### src/rtl/arb4.sv
`default_nettype none
// ============================================================================
// Module   : arb4
// Brief    : Four-way round-robin arbiter with registered one-hot grants.
//            Optional forced release after MAX_HOLD cycles (ARB4_TIMEOUT_EN).
// Revision : 1.0
// ============================================================================
module arb4 #(
    parameter int MAX_HOLD = 16
) (
    input  logic       clk,
    input  logic       rstn,
    input  logic       x0,
    input  logic       x1,
    input  logic       x2,
    input  logic       x3,
    output logic       z0,
    output logic       z1,
    output logic       z2,
    output logic       z3,
    output logic       z_any,
    output logic [1:0] gid,
    output logic       tmo
);

    typedef enum logic [0:0] {
        IDLE = 1'b0,
        BUSY = 1'b1
    } state_t;

    localparam logic [7:0] c_max_hold = 8'(MAX_HOLD);

    state_t     r_state;
    logic [3:0] r_grant;
    logic       r_any;
    logic [1:0] r_gid;
    logic [1:0] r_ptr;
    logic       r_tmo;

    logic [3:0] w_req;
    logic       w_owner_req;
    logic       w_force;
    logic       w_release;
    logic [1:0] w_base;
    logic [3:0] w_cand;
    logic       w_found;
    logic [1:0] w_sel;
    logic [1:0] w_idx;

    assign w_req       = {x3, x2, x1, x0};
    assign w_owner_req = w_req[r_gid];

`ifdef ARB4_TIMEOUT_EN
    logic [7:0] r_cnt;

    assign w_force = (r_state == BUSY) && w_owner_req && (r_cnt == c_max_hold);

    always_ff @(posedge clk or negedge rstn) begin
        if (!rstn) begin
            r_cnt <= 8'd0;
        end else if (w_found && ((r_state == IDLE) || w_release)) begin
            r_cnt <= 8'd1;
        end else if (w_release) begin
            r_cnt <= 8'd0;
        end else if ((r_state == BUSY) && (r_cnt != 8'hFF)) begin
            r_cnt <= r_cnt + 8'd1;
        end
    end
`else
    logic w_unused;

    assign w_force  = 1'b0;
    assign w_unused = ^c_max_hold;
`endif

    assign w_release = (r_state == BUSY) && (!w_owner_req || w_force);
    assign w_base    = w_release ? (r_gid + 2'd1) : r_ptr;
    // A timed-out owner sits out the handoff edge so it cannot re-grab the resource.
    assign w_cand    = w_force ? (w_req & ~r_grant) : w_req;

    always_comb begin
        w_found = 1'b0;
        w_sel   = w_base;
        w_idx   = w_base;
        for (int i = 3; i >= 0; i--) begin
            w_idx = w_base + 2'(i);
            if (w_cand[w_idx]) begin
                w_found = 1'b1;
                w_sel   = w_idx;
            end
        end
    end

    always_ff @(posedge clk or negedge rstn) begin
        if (!rstn) begin
            r_state <= IDLE;
            r_grant <= 4'b0000;
            r_any   <= 1'b0;
            r_gid   <= 2'd0;
            r_ptr   <= 2'd0;
            r_tmo   <= 1'b0;
        end else begin
            r_tmo <= w_force;
            case (r_state)
                IDLE: begin
                    if (w_found) begin
                        r_state <= BUSY;
                        r_grant <= 4'b0001 << w_sel;
                        r_any   <= 1'b1;
                        r_gid   <= w_sel;
                    end
                end
                BUSY: begin
                    if (w_release) begin
                        r_ptr <= r_gid + 2'd1;
                        if (w_found) begin
                            r_grant <= 4'b0001 << w_sel;
                            r_any   <= 1'b1;
                            r_gid   <= w_sel;
                        end else begin
                            r_state <= IDLE;
                            r_grant <= 4'b0000;
                            r_any   <= 1'b0;
                            r_gid   <= 2'd0;
                        end
                    end
                end
                default: begin
                    r_state <= IDLE;
                end
            endcase
        end
    end

    assign z0    = r_grant[0];
    assign z1    = r_grant[1];
    assign z2    = r_grant[2];
    assign z3    = r_grant[3];
    assign z_any = r_any;
    assign gid   = r_gid;
    assign tmo   = r_tmo;

endmodule
`default_nettype wire
### config.mk
export PLATFORM = asap7
export DESIGN_NAME = arb4
export DESIGN_NICKNAME = d
export VERILOG_FILES = /design/src/rtl/arb4.sv
export SDC_FILE = /design/constraint.sdc
export NUM_CORES = 1
export LEC_CHECK = 0
export ABC_CLOCK_PERIOD_IN_PS = 760
export BUFFER_PORTS_ARGS = -buffer_cell BUFx2_ASAP7_75t_R
export CAP_MARGIN = 20
export CELL_PAD_IN_SITES_DETAIL_PLACEMENT = 0
export CELL_PAD_IN_SITES_GLOBAL_PLACEMENT = 2
export CORE_ASPECT_RATIO = 1.2
export CORE_MARGIN = 3
export CORE_UTILIZATION = 25
export CORNER = TC
export CTS_CLUSTER_SIZE = 20
export DETAILED_ROUTE_END_ITERATION = 8
export PLACE_DENSITY = 0.64
export SYNTH_ARGS = -nofsm -noshare
export SYNTH_HDL_FRONTEND = slang
export SYNTH_SLANG_ARGS = --single-unit
### constraint.sdc
# times in ps, capacitances in fF
create_clock -name clk -period 760 [get_ports clk]
set_input_delay 152 -clock clk [delete_from_list [all_inputs] [get_ports clk]]
set_output_delay 152 -clock clk [all_outputs]
set_load 0.5 [all_outputs]
==> results of run 1 <==
## power by group through the flow
stage               logic, mW  registers, mW  clock network, mW
finish                 0.0788         0.0328            0.00933
global route           0.0832         0.0334             0.0101
CTS                    0.0795         0.0328            0.00952
detailed placement     0.0792         0.0333                  0
global placement       0.0795         0.0334                  0
floorplan              0.0730         0.0303                  0
## worst max path at each step
stage,startpoint,end
after floorplan,x1,r_grant[3]
final,x0,r_grant[1]
after global routing,x0,r_grant[1]
after CTS,x0,r_grant[1]
after global placement,x0,r_grant[0]
after detailed placement,x0,r_grant[0]
## logic make-up after synthesis
family,after synthesis,synth area share
AO/OA/AOI/OAI,35,0.359
flip-flops,10,0.311
other,2,0.00719
AND/OR/NAND/NOR,26,0.204
buffers and inverters,21,0.119
## worst min-delay path, delay by kind of cell, from the launching register on
family          cells  cell delay, ps
compound gates      1              24
buf+inv             1              10
flops               1              54
## Yosys cell counts (all sizes together)
cell / instances
AND2: 4
AND3: 1
AND4: 2
AO21: 10
AO221: 1
AO31: 1
AO32: 1
AOI21: 3
AOI22: 1
AOI221: 2
BUF: 6
DFFASRHQN: 10
INV: 15
NAND2: 4
NAND3: 1
NOR2: 6
OA21: 8
OA211: 1
OA22: 1
OA221: 1
OA222: 2
OAI21: 1
OAI22: 2
OR2: 3
OR3: 3
OR4: 2
TIEHI: 1
TIELO: 1
## cell type report
| cell class | count | area share |
|---|---|---|
| repair buffers | 12 | 0.0601 |
| multi-input cells | 61 | 0.470 |
| well taps | 54 | 0.108 |
| clock buffers | 3 | 0.0150 |
| inverters | 15 | 0.0531 |
| tie cells | 11 | 0.0330 |
| flip-flops and latches | 10 | 0.260 |
## state kept, by name, indices dropped and copies added (netlist names)
| signal | cells |
|---|---|
| z_any | 1 |
| r_grant | 4 |
| gid | 2 |
| r_ptr | 2 |
| r_state | 1 |
## through the flow
step | std cells | setup WS [ps] | utilization | hold slack [ps] | power [mW]
after floorplan | 103 | 355 | - | 71.2 | 0.103
after global placement | 163 | 313 | 0.311 | 71.6 | 0.113
after detailed placement | 163 | 312 | 0.311 | 73.8 | 0.113
after CTS | 166 | 355 | 0.316 | 71.9 | 0.122
after global routing | 166 | 347 | 0.316 | 74.9 | 0.127
final | 166 | 353 | 0.316 | 72.1 | 0.121
## per-layer routing
metal / vias up / wire length [um]
M1: 354 / -
M2: 495 / 95
M3: 39 / 139
M7: - / 0
M4: 13 / 24
M5: 0 / 14
M6: 0 / 0
==> run metrics, run 1 <==
worst-path cell chain=BUFx2 -> INVx2 -> AND4x2 -> AOI221x1 -> NAND2x2 -> AO32x1 -> AND4x1 -> OA221x2; via count=901; CP Launch Type=input port; Worst-Margin Slew=116 ps; outcome=complete, no violations; reg2reg start=r_state; area of the multi-input gates=6.85 sq um; Hold Path Sink=z_any; diode count=0; synthesized area=12.2 sq um; # IOs=14; vias in the first global route=837; VDD IR max=1.07 mV; Layout Nets=120; port bufs=12; Leak Pwr=8.85 nW; final hold vios=0; hold path depth=2; global-route track usage on M3=0.0409; detail-routed net length per standard cell=1.64 um; first-pass GRT wire length=427 um; Max Freq=2460 MHz; global route hottest layer=M3; Yosys reg bits=10; Placement Rows=27; synth warn=1; RSZ-0062 raised after global routing=false; Routed Antenna Nets=0; CORE AREA=46.1 sq um; R2R setup slack=363 ps; Worst Path Arrival=430 ps; die width=12.4 um; post-synth top area share=0.311; DRT iter0 DRCs=20; CTS Buffer Depth=2; dpl cell area=14.3 sq um; grt M2 use=0.0381; cell family with most CP delay=compound AO/OA/AOI/OAI gates; commonest non-fill, non-tap cell in the layout=BUFx2; CP peak stage delay=55 ps; Seq/Total Area, Yosys=0.311; Reg power frac=0.271; Max transition margin=0.639; CTS tree=built; Logic pwr share=0.652; max-cap viol count=0; TritonCTS Buffers=3; Post-Route WL=273 um; Worst-path clk slew=19 ps; highest-delay cell along the critical path=AO32x1; CP Buf/Inv Count=2; DRC violations left=0; register area=3.79 sq um; WP data required=782 ps; pwr/cell area=8300 mW/mm^2; Clk network pwr share=0.077; internal power=0.0674 mW; Final Max Slew Viols=0; Layout area overhead=19.6%; min Tclk post-route=407 ps; setup TNS=0 ps; largest net degree at the start of global routing=14; die area=169 sq um; reg2reg path depth=7; synth top area cells=DFFASRHQNx1 (31%), OA21x2 (6.7%), AO21x1 (6.5%); count of different cell masters after synthesis=35; final worst-path cycle share=0.536; RD Place Congestion=0.465; share of layout cells above drive strength 1=0.393; drt first pass iters=3; RR Endpoint=r_grant[1]; CP Depth=8; CP Class=input port to flop; syn_area_per_cell=0.130 sq um; switching power share of the total=0.442; switching power=0.0535 mW; grt M4 use=0.00882; Hold Crit Start=z_any; Post-Syn Instances=94; GRT Total Usage=0.0205; CTS H-tree depth=1; Final Instance Area=14.6 sq um; endpoints failing setup=0; CTS Sinks=10; most frequent cells in the layout=BUFx2 (15), INVx1 (11), DFFASRHQNx1 (10), TIEHIx1 (10), AO21x1 (9); # Post-CTS Setup Buffers=0; cell taking the most area after synthesis=DFFASRHQNx1; Final HPWL DP=226 um; clock root cell=BUFx2; routed vias/inst=5.43; CTS resizes=0; clk_skew=2.06 ps; GRT overflow=0; Filler cells=244; crit-path max FO=7; Chip Height=13.6 um; Setup crit end kind=flop; Skew-Pair Late Insertion Delay=39 ps; Hold Buf Count CTS=0; Starting Density=0.264; path type of the worst min-delay path=flop to flop
No activity file was read; power rests on OpenSTA's default activity.
==> run 2, diff against run 1 <==
ABC_CLOCK_PERIOD_IN_PS = 415   (was 760)
clock period = 415 ps   (was 760 ps; I/O delays follow)
==> run 2 against run 1 <==
Compared with the run above: critical path depth shrank 1; sequential power is 82% higher; routed wire length is 0.73% higher; register-to-register slack got worse by 310 ps; clock power rose by 80%; clock skew increased by 0.15 ps; combinational power rose by 84%; non-clock buffer count increased by 1; die area stayed put; sequential cell count unchanged; final area grew 0.60%; utilization rose by 0.19 points; largest power group unchanged; highest routed layer unchanged.
==> run metrics, run 2 (synthesis results as in run 1) <==
area of the multi-input gates=6.85 sq um (unchanged); RD Place Congestion=0.466 (was 0.465); crit-path max FO=7 (unchanged); Final Instance Area=14.7 sq um (was 14.6 sq um); die width=12.4 um (unchanged); CTS H-tree depth=1 (unchanged); pwr/cell area=15100 mW/mm^2 (was 8300 mW/mm^2); GRT overflow=0 (unchanged); CP Class=flop to flop (was input port to flop); Fin Hold WS=40.9 ps (was 72.1 ps); Final HPWL DP=230 um (was 226 um); Starting Density=0.264 (unchanged); Setup crit end kind=flop (unchanged); detail-routed net length per standard cell=1.65 um (was 1.64 um); final hold vios=0 (unchanged); switching power share of the total=0.441 (was 0.442); path type of the worst min-delay path=input port to async pin (was flop to flop); die area=169 sq um (unchanged); CTS Sinks=10 (unchanged); Logic pwr share=0.654 (was 0.652); DRT iter0 DRCs=4 (was 20); port bufs=12 (unchanged); Leak Pwr=9.03 nW (was 8.85 nW); Pwr Total=0.221 mW (was 0.121 mW); routed vias/inst=5.37 (was 5.43); RSZ-0062 raised after global routing=false (unchanged); CP Launch Type=flop (was input port); Post-Route WL=275 um (was 273 um); VDD IR max=1.52 mV (was 1.07 mV); clock root cell=BUFx2 (unchanged); Max transition margin=0.717 (was 0.639); Reg power frac=0.270 (was 0.271); TritonCTS Buffers=3 (unchanged); Max Freq=2800 MHz; CTS Buffer Depth=2 (unchanged); commonest non-fill, non-tap cell in the layout=BUFx2 (unchanged); Routed Antenna Nets=0 (unchanged); vias in the first global route=843 (was 837); diode count=0 (unchanged); final worst-path cycle share=0.861; Chip Height=13.6 um (unchanged); CORE AREA=46.1 sq um (unchanged); Filler cells=243 (was 244); via count=896 (was 901); CTS resizes=0 (unchanged); register area=3.79 sq um (unchanged); Layout Nets=121 (was 120); Layout area overhead=20.4% (was 19.6%); endpoints failing setup=0 (unchanged); most frequent cells in the layout=BUFx2 (15), INVx1 (11), DFFASRHQNx1 (10), TIEHIx1 (10), AO21x1 (9) (unchanged); Placement Rows=27 (unchanged); Clk network pwr share=0.076 (was 0.077); DRC violations left=0 (unchanged); clk_skew=2.22 ps (was 2.06 ps); setup TNS=0 ps (unchanged); # Post-CTS Setup Buffers=0 (unchanged); Skew-Pair Late Insertion Delay=39 ps (about the same); largest net degree at the start of global routing=13 (was 14); dpl cell area=14.4 sq um (was 14.3 sq um); Hold Buf Count CTS=0 (unchanged); share of layout cells above drive strength 1=0.398 (was 0.393); max FFs per register=4 (unchanged); first-pass GRT wire length=438 um (was 427 um); min Tclk post-route=357 ps; drt first pass iters=2 (was 3); Worst-path clk slew=19 ps (about the same); WP data required=434 ps (was 782 ps); Worst-Margin Slew=90.6 ps (was 116 ps); switching power=0.0976 mW (was 0.0535 mW); Final Max Slew Viols=0 (unchanged); Worst Path Arrival=377 ps (was 430 ps); internal power=0.124 mW (was 0.0674 mW); outcome=complete, no violations (unchanged); # IOs=14 (unchanged); CTS tree=built (unchanged); max-cap viol count=0 (unchanged); Top reg by flops=r_grant (unchanged); GRT Total Usage=0.0209 (was 0.0205)
## run 2: final cells by class
type	count	share of cell area
tie cells	11	0.0328
inverters	15	0.0527
repair buffers	13	0.0657
well taps	54	0.107
flip-flops and latches	10	0.259
clock buffers	3	0.0149
multi-input cells	61	0.468
## run 2: worst paths after layout
kind	slack, ps	start	end	cells past startpoint
min in group clk	72	z_any	z_any	2
max	58	gid[1]	r_grant[3]	7
min	41	rstn	r_grant[1]	1
max in group asynchronous	359	rstn	gid[1]	1
max reg2reg	58	gid[1]	r_grant[3]	7
min reg2reg	72	z_any	z_any	2
## run 2: per-layer routing
metal	GRT usage	wire (um)
M2	0.0403	99
M3	0.0420	139
M4	0.00786	21
M5	0.0114	14
M6	0	0
M7	0	0
## run 2: critical path: stages, from the launching register on
cell and delay [ps]:
DFFASRHQNx1 87, AND2x2 34, AO21x2 28, AOI221x1 46
NAND2x2 23, AO32x1 56, OR4x1 45, AOI221x1 16
## run 2: stage by stage
stage                      util  setup WS [ps]  instances
after floorplan               -           78.8        103
after global placement    0.313           44.7        164
after detailed placement  0.313           43.0        164
after CTS                 0.318           57.8        167
after global routing      0.318           43.3        167
final                     0.318           57.5        167
## run 2: power by group through the flow
stage / Clock (mW) / Sequential (mW) / Combinational [mW]
finish: 0.0168 / 0.0598 / 0.145
global route: 0.0186 / 0.0607 / 0.154
CTS: 0.0174 / 0.0599 / 0.146
detailed placement: 0 / 0.0607 / 0.145
global placement: 0 / 0.0608 / 0.145
floorplan: 0 / 0.0555 / 0.134
==> run 3, diff against run 2 <==
BUFFER_PORTS_ARGS = default   (was -buffer_cell BUFx2_ASAP7_75t_R)
DONT_BUFFER_PORTS = 1   (was default)
PLACE_DENSITY = 0.6   (was 0.64)
==> run 3 against run 2 <==
Compared with the run above: first-iteration DRC count rose to 5.0 times the previous value; via count down 4.9%; clock skew up 0.36 ps; setup slack worse by 2.7 ps; global-route usage down 0.070 points; maximum frequency down 0.74%; worst hold slack worse by 26 ps; largest power group unchanged; routed wire length down 0.36%; power down 1.4%; sequential share of layout area up 1.3 points; combinational power down 8%; sequential cell count unchanged.
==> run metrics, run 3 (synthesis results as in run 1) <==
setup TNS=0 ps (unchanged); WP data required=442 ps (was 434 ps); CP peak stage delay=89 ps (was 87 ps); clock root cell=BUFx2 (unchanged); Starting Density=0.264 (unchanged); Post-Route WL=274 um (was 275 um); grt M4 use=0.00786 (unchanged); most frequent cells in the layout=INVx1 (11), DFFASRHQNx1 (10), TIEHIx1 (10), AO21x1 (9), OA21x2 (8) (was BUFx2 (15), INVx1 (11), DFFASRHQNx1 (10), TIEHIx1 (10), AO21x1 (9)); Worst Path Arrival=387 ps (was 377 ps); Fin Hold WS=15.0 ps (was 40.9 ps); vias in the first global route=759 (was 843); Layout Nets=109 (was 121); commonest non-fill, non-tap cell in the layout=INVx1 (was BUFx2); CTS resizes=0 (unchanged); CP Depth=8 (was 7); Skew-Pair Late Insertion Delay=40 ps (was 39 ps); GRT overflow=0 (unchanged); final hold vios=0 (unchanged); outcome=complete, no violations (unchanged); highest-delay cell along the critical path=DFFASRHQNx1 (unchanged); routed vias/inst=5.46 (was 5.37); via count=852 (was 896); drt first pass iters=3 (was 2); grt M2 use=0.0360 (was 0.0403); CTS H-tree depth=1 (unchanged); CORE AREA=46.1 sq um (unchanged); CTS tree=built (unchanged); first-pass GRT wire length=420 um (was 438 um); DRC violations left=0 (unchanged); max FFs per register=4 (unchanged); Worst-path clk slew=22 ps (was 19 ps); Placement Rows=27 (unchanged); Leak Pwr=8.39 nW (was 9.03 nW); CP Buf/Inv Count=1 (was 0); Chip Height=13.6 um (unchanged); diode count=0 (unchanged); Top reg by flops=r_grant (unchanged); worst-path cell chain=AND2x2 -> AO21x2 -> AO221x2 -> INVx4 -> OA21x2 -> AO32x1 -> AND4x1 -> OA221x2 (was AND2x2 -> AO21x2 -> AOI221x1 -> NAND2x2 -> AO32x1 -> OR4x1 -> AOI221x1); crit-path max FO=7 (unchanged); max-cap viol count=0 (unchanged); die width=12.4 um (unchanged); RSZ-0062 raised after global routing=false (unchanged); cell family with most CP delay=compound AO/OA/AOI/OAI gates (unchanged); GRT Total Usage=0.0202 (was 0.0209); VDD IR max=1.57 mV (was 1.52 mV); Layout area overhead=14.6% (was 20.4%); endpoints failing setup=0 (unchanged); CP Launch Type=flop (unchanged); global-route track usage on M3=0.0406 (was 0.0420); RR Endpoint=r_grant[1] (was r_grant[3]); global route hottest layer=M3 (unchanged); Filler cells=237 (was 243); final worst-path cycle share=0.868 (was 0.861); share of layout cells above drive strength 1=0.333 (was 0.398); pwr/cell area=15600 mW/mm^2 (was 15100 mW/mm^2); Routed Antenna Nets=0 (unchanged); reg2reg path depth=8 (was 7); Hold Buf Count CTS=0 (unchanged); clk_skew=2.57 ps (was 2.22 ps); CTS Buffer Depth=2 (unchanged); Worst-Margin Slew=92.3 ps (was 90.6 ps); R2R setup slack=55 ps (was 58 ps); reg2reg start=gid[1] (unchanged); path type of the worst min-delay path=input port to async pin (unchanged); Max transition margin=0.711 (was 0.717); CTS Sinks=10 (unchanged); Final Max Slew Viols=0 (unchanged); die area=169 sq um (unchanged); Final HPWL DP=234 um (was 230 um); # Post-CTS Setup Buffers=0 (unchanged); # IOs=14 (unchanged); detail-routed net length per standard cell=1.76 um (was 1.65 um); Setup crit end kind=flop (unchanged); largest net degree at the start of global routing=11 (was 13); Max Freq=2780 MHz (was 2800 MHz); port bufs=0 (was 12); min Tclk post-route=360 ps (was 357 ps); TritonCTS Buffers=3 (unchanged); RD Place Congestion=0.481 (was 0.466); DRT iter0 DRCs=20 (was 4); CP Class=flop to flop (unchanged)
[run 3: layer usage]
metal	share of wire	wire length [um]	up-vias
M1	-	-	333
M2	0.34	92	473
M3	0.50	137	34
M4	0.069	19	12
M5	0.088	24	0
M6	0	0	0
M7	0	0	-
[run 3: how the worst max path moves through the flow]
stage | end | startpoint | slack (ps)
finish | r_grant[1] | gid[1] | 55
global route | r_grant[1] | gid[1] | 46
CTS | r_grant[1] | gid[1] | 54
detailed placement | r_grant[0] | gid[1] | 57
global placement | r_grant[0] | gid[1] | 52
floorplan | r_grant[3] | x1 | 79
[run 3: cell type report]
cell class                 instances  area [sq um]  share of cell area
multi-input combinational         61          6.85               0.491
sequential                        10          3.79               0.272
tap                               54          1.57               0.113
inverter                          15         0.773              0.0554
tie                               11         0.481              0.0345
clock buffer                       4         0.394              0.0282
timing repair buffer               1        0.0875             0.00627
[run 3: stage by stage]
stage | std cells | total power [mW] | worst slack [ps] | util | cell area (sq um)
finish | 156 | 0.218 | 54.8 | 0.303 | 14.0
global route | 156 | 0.229 | 45.6 | 0.303 | 14.0
CTS | 156 | 0.221 | 54.0 | 0.303 | 14.0
detailed placement | 152 | 0.195 | 56.6 | 0.294 | 13.6
global placement | 152 | 0.196 | 52.0 | 0.294 | 13.6
floorplan | 103 | 0.189 | 78.8 | - | 12.6
[run 3: power breakdown]
group	total [mW]	leakage, nW	switching (mW)	internal (mW)
combinational	0.133	6.13	0.0714	0.0615
clock	0.0261	0.443	0.0107	0.0154
sequential	0.0591	1.82	0.0122	0.0469
total	0.218	8.39	0.0943	0.124
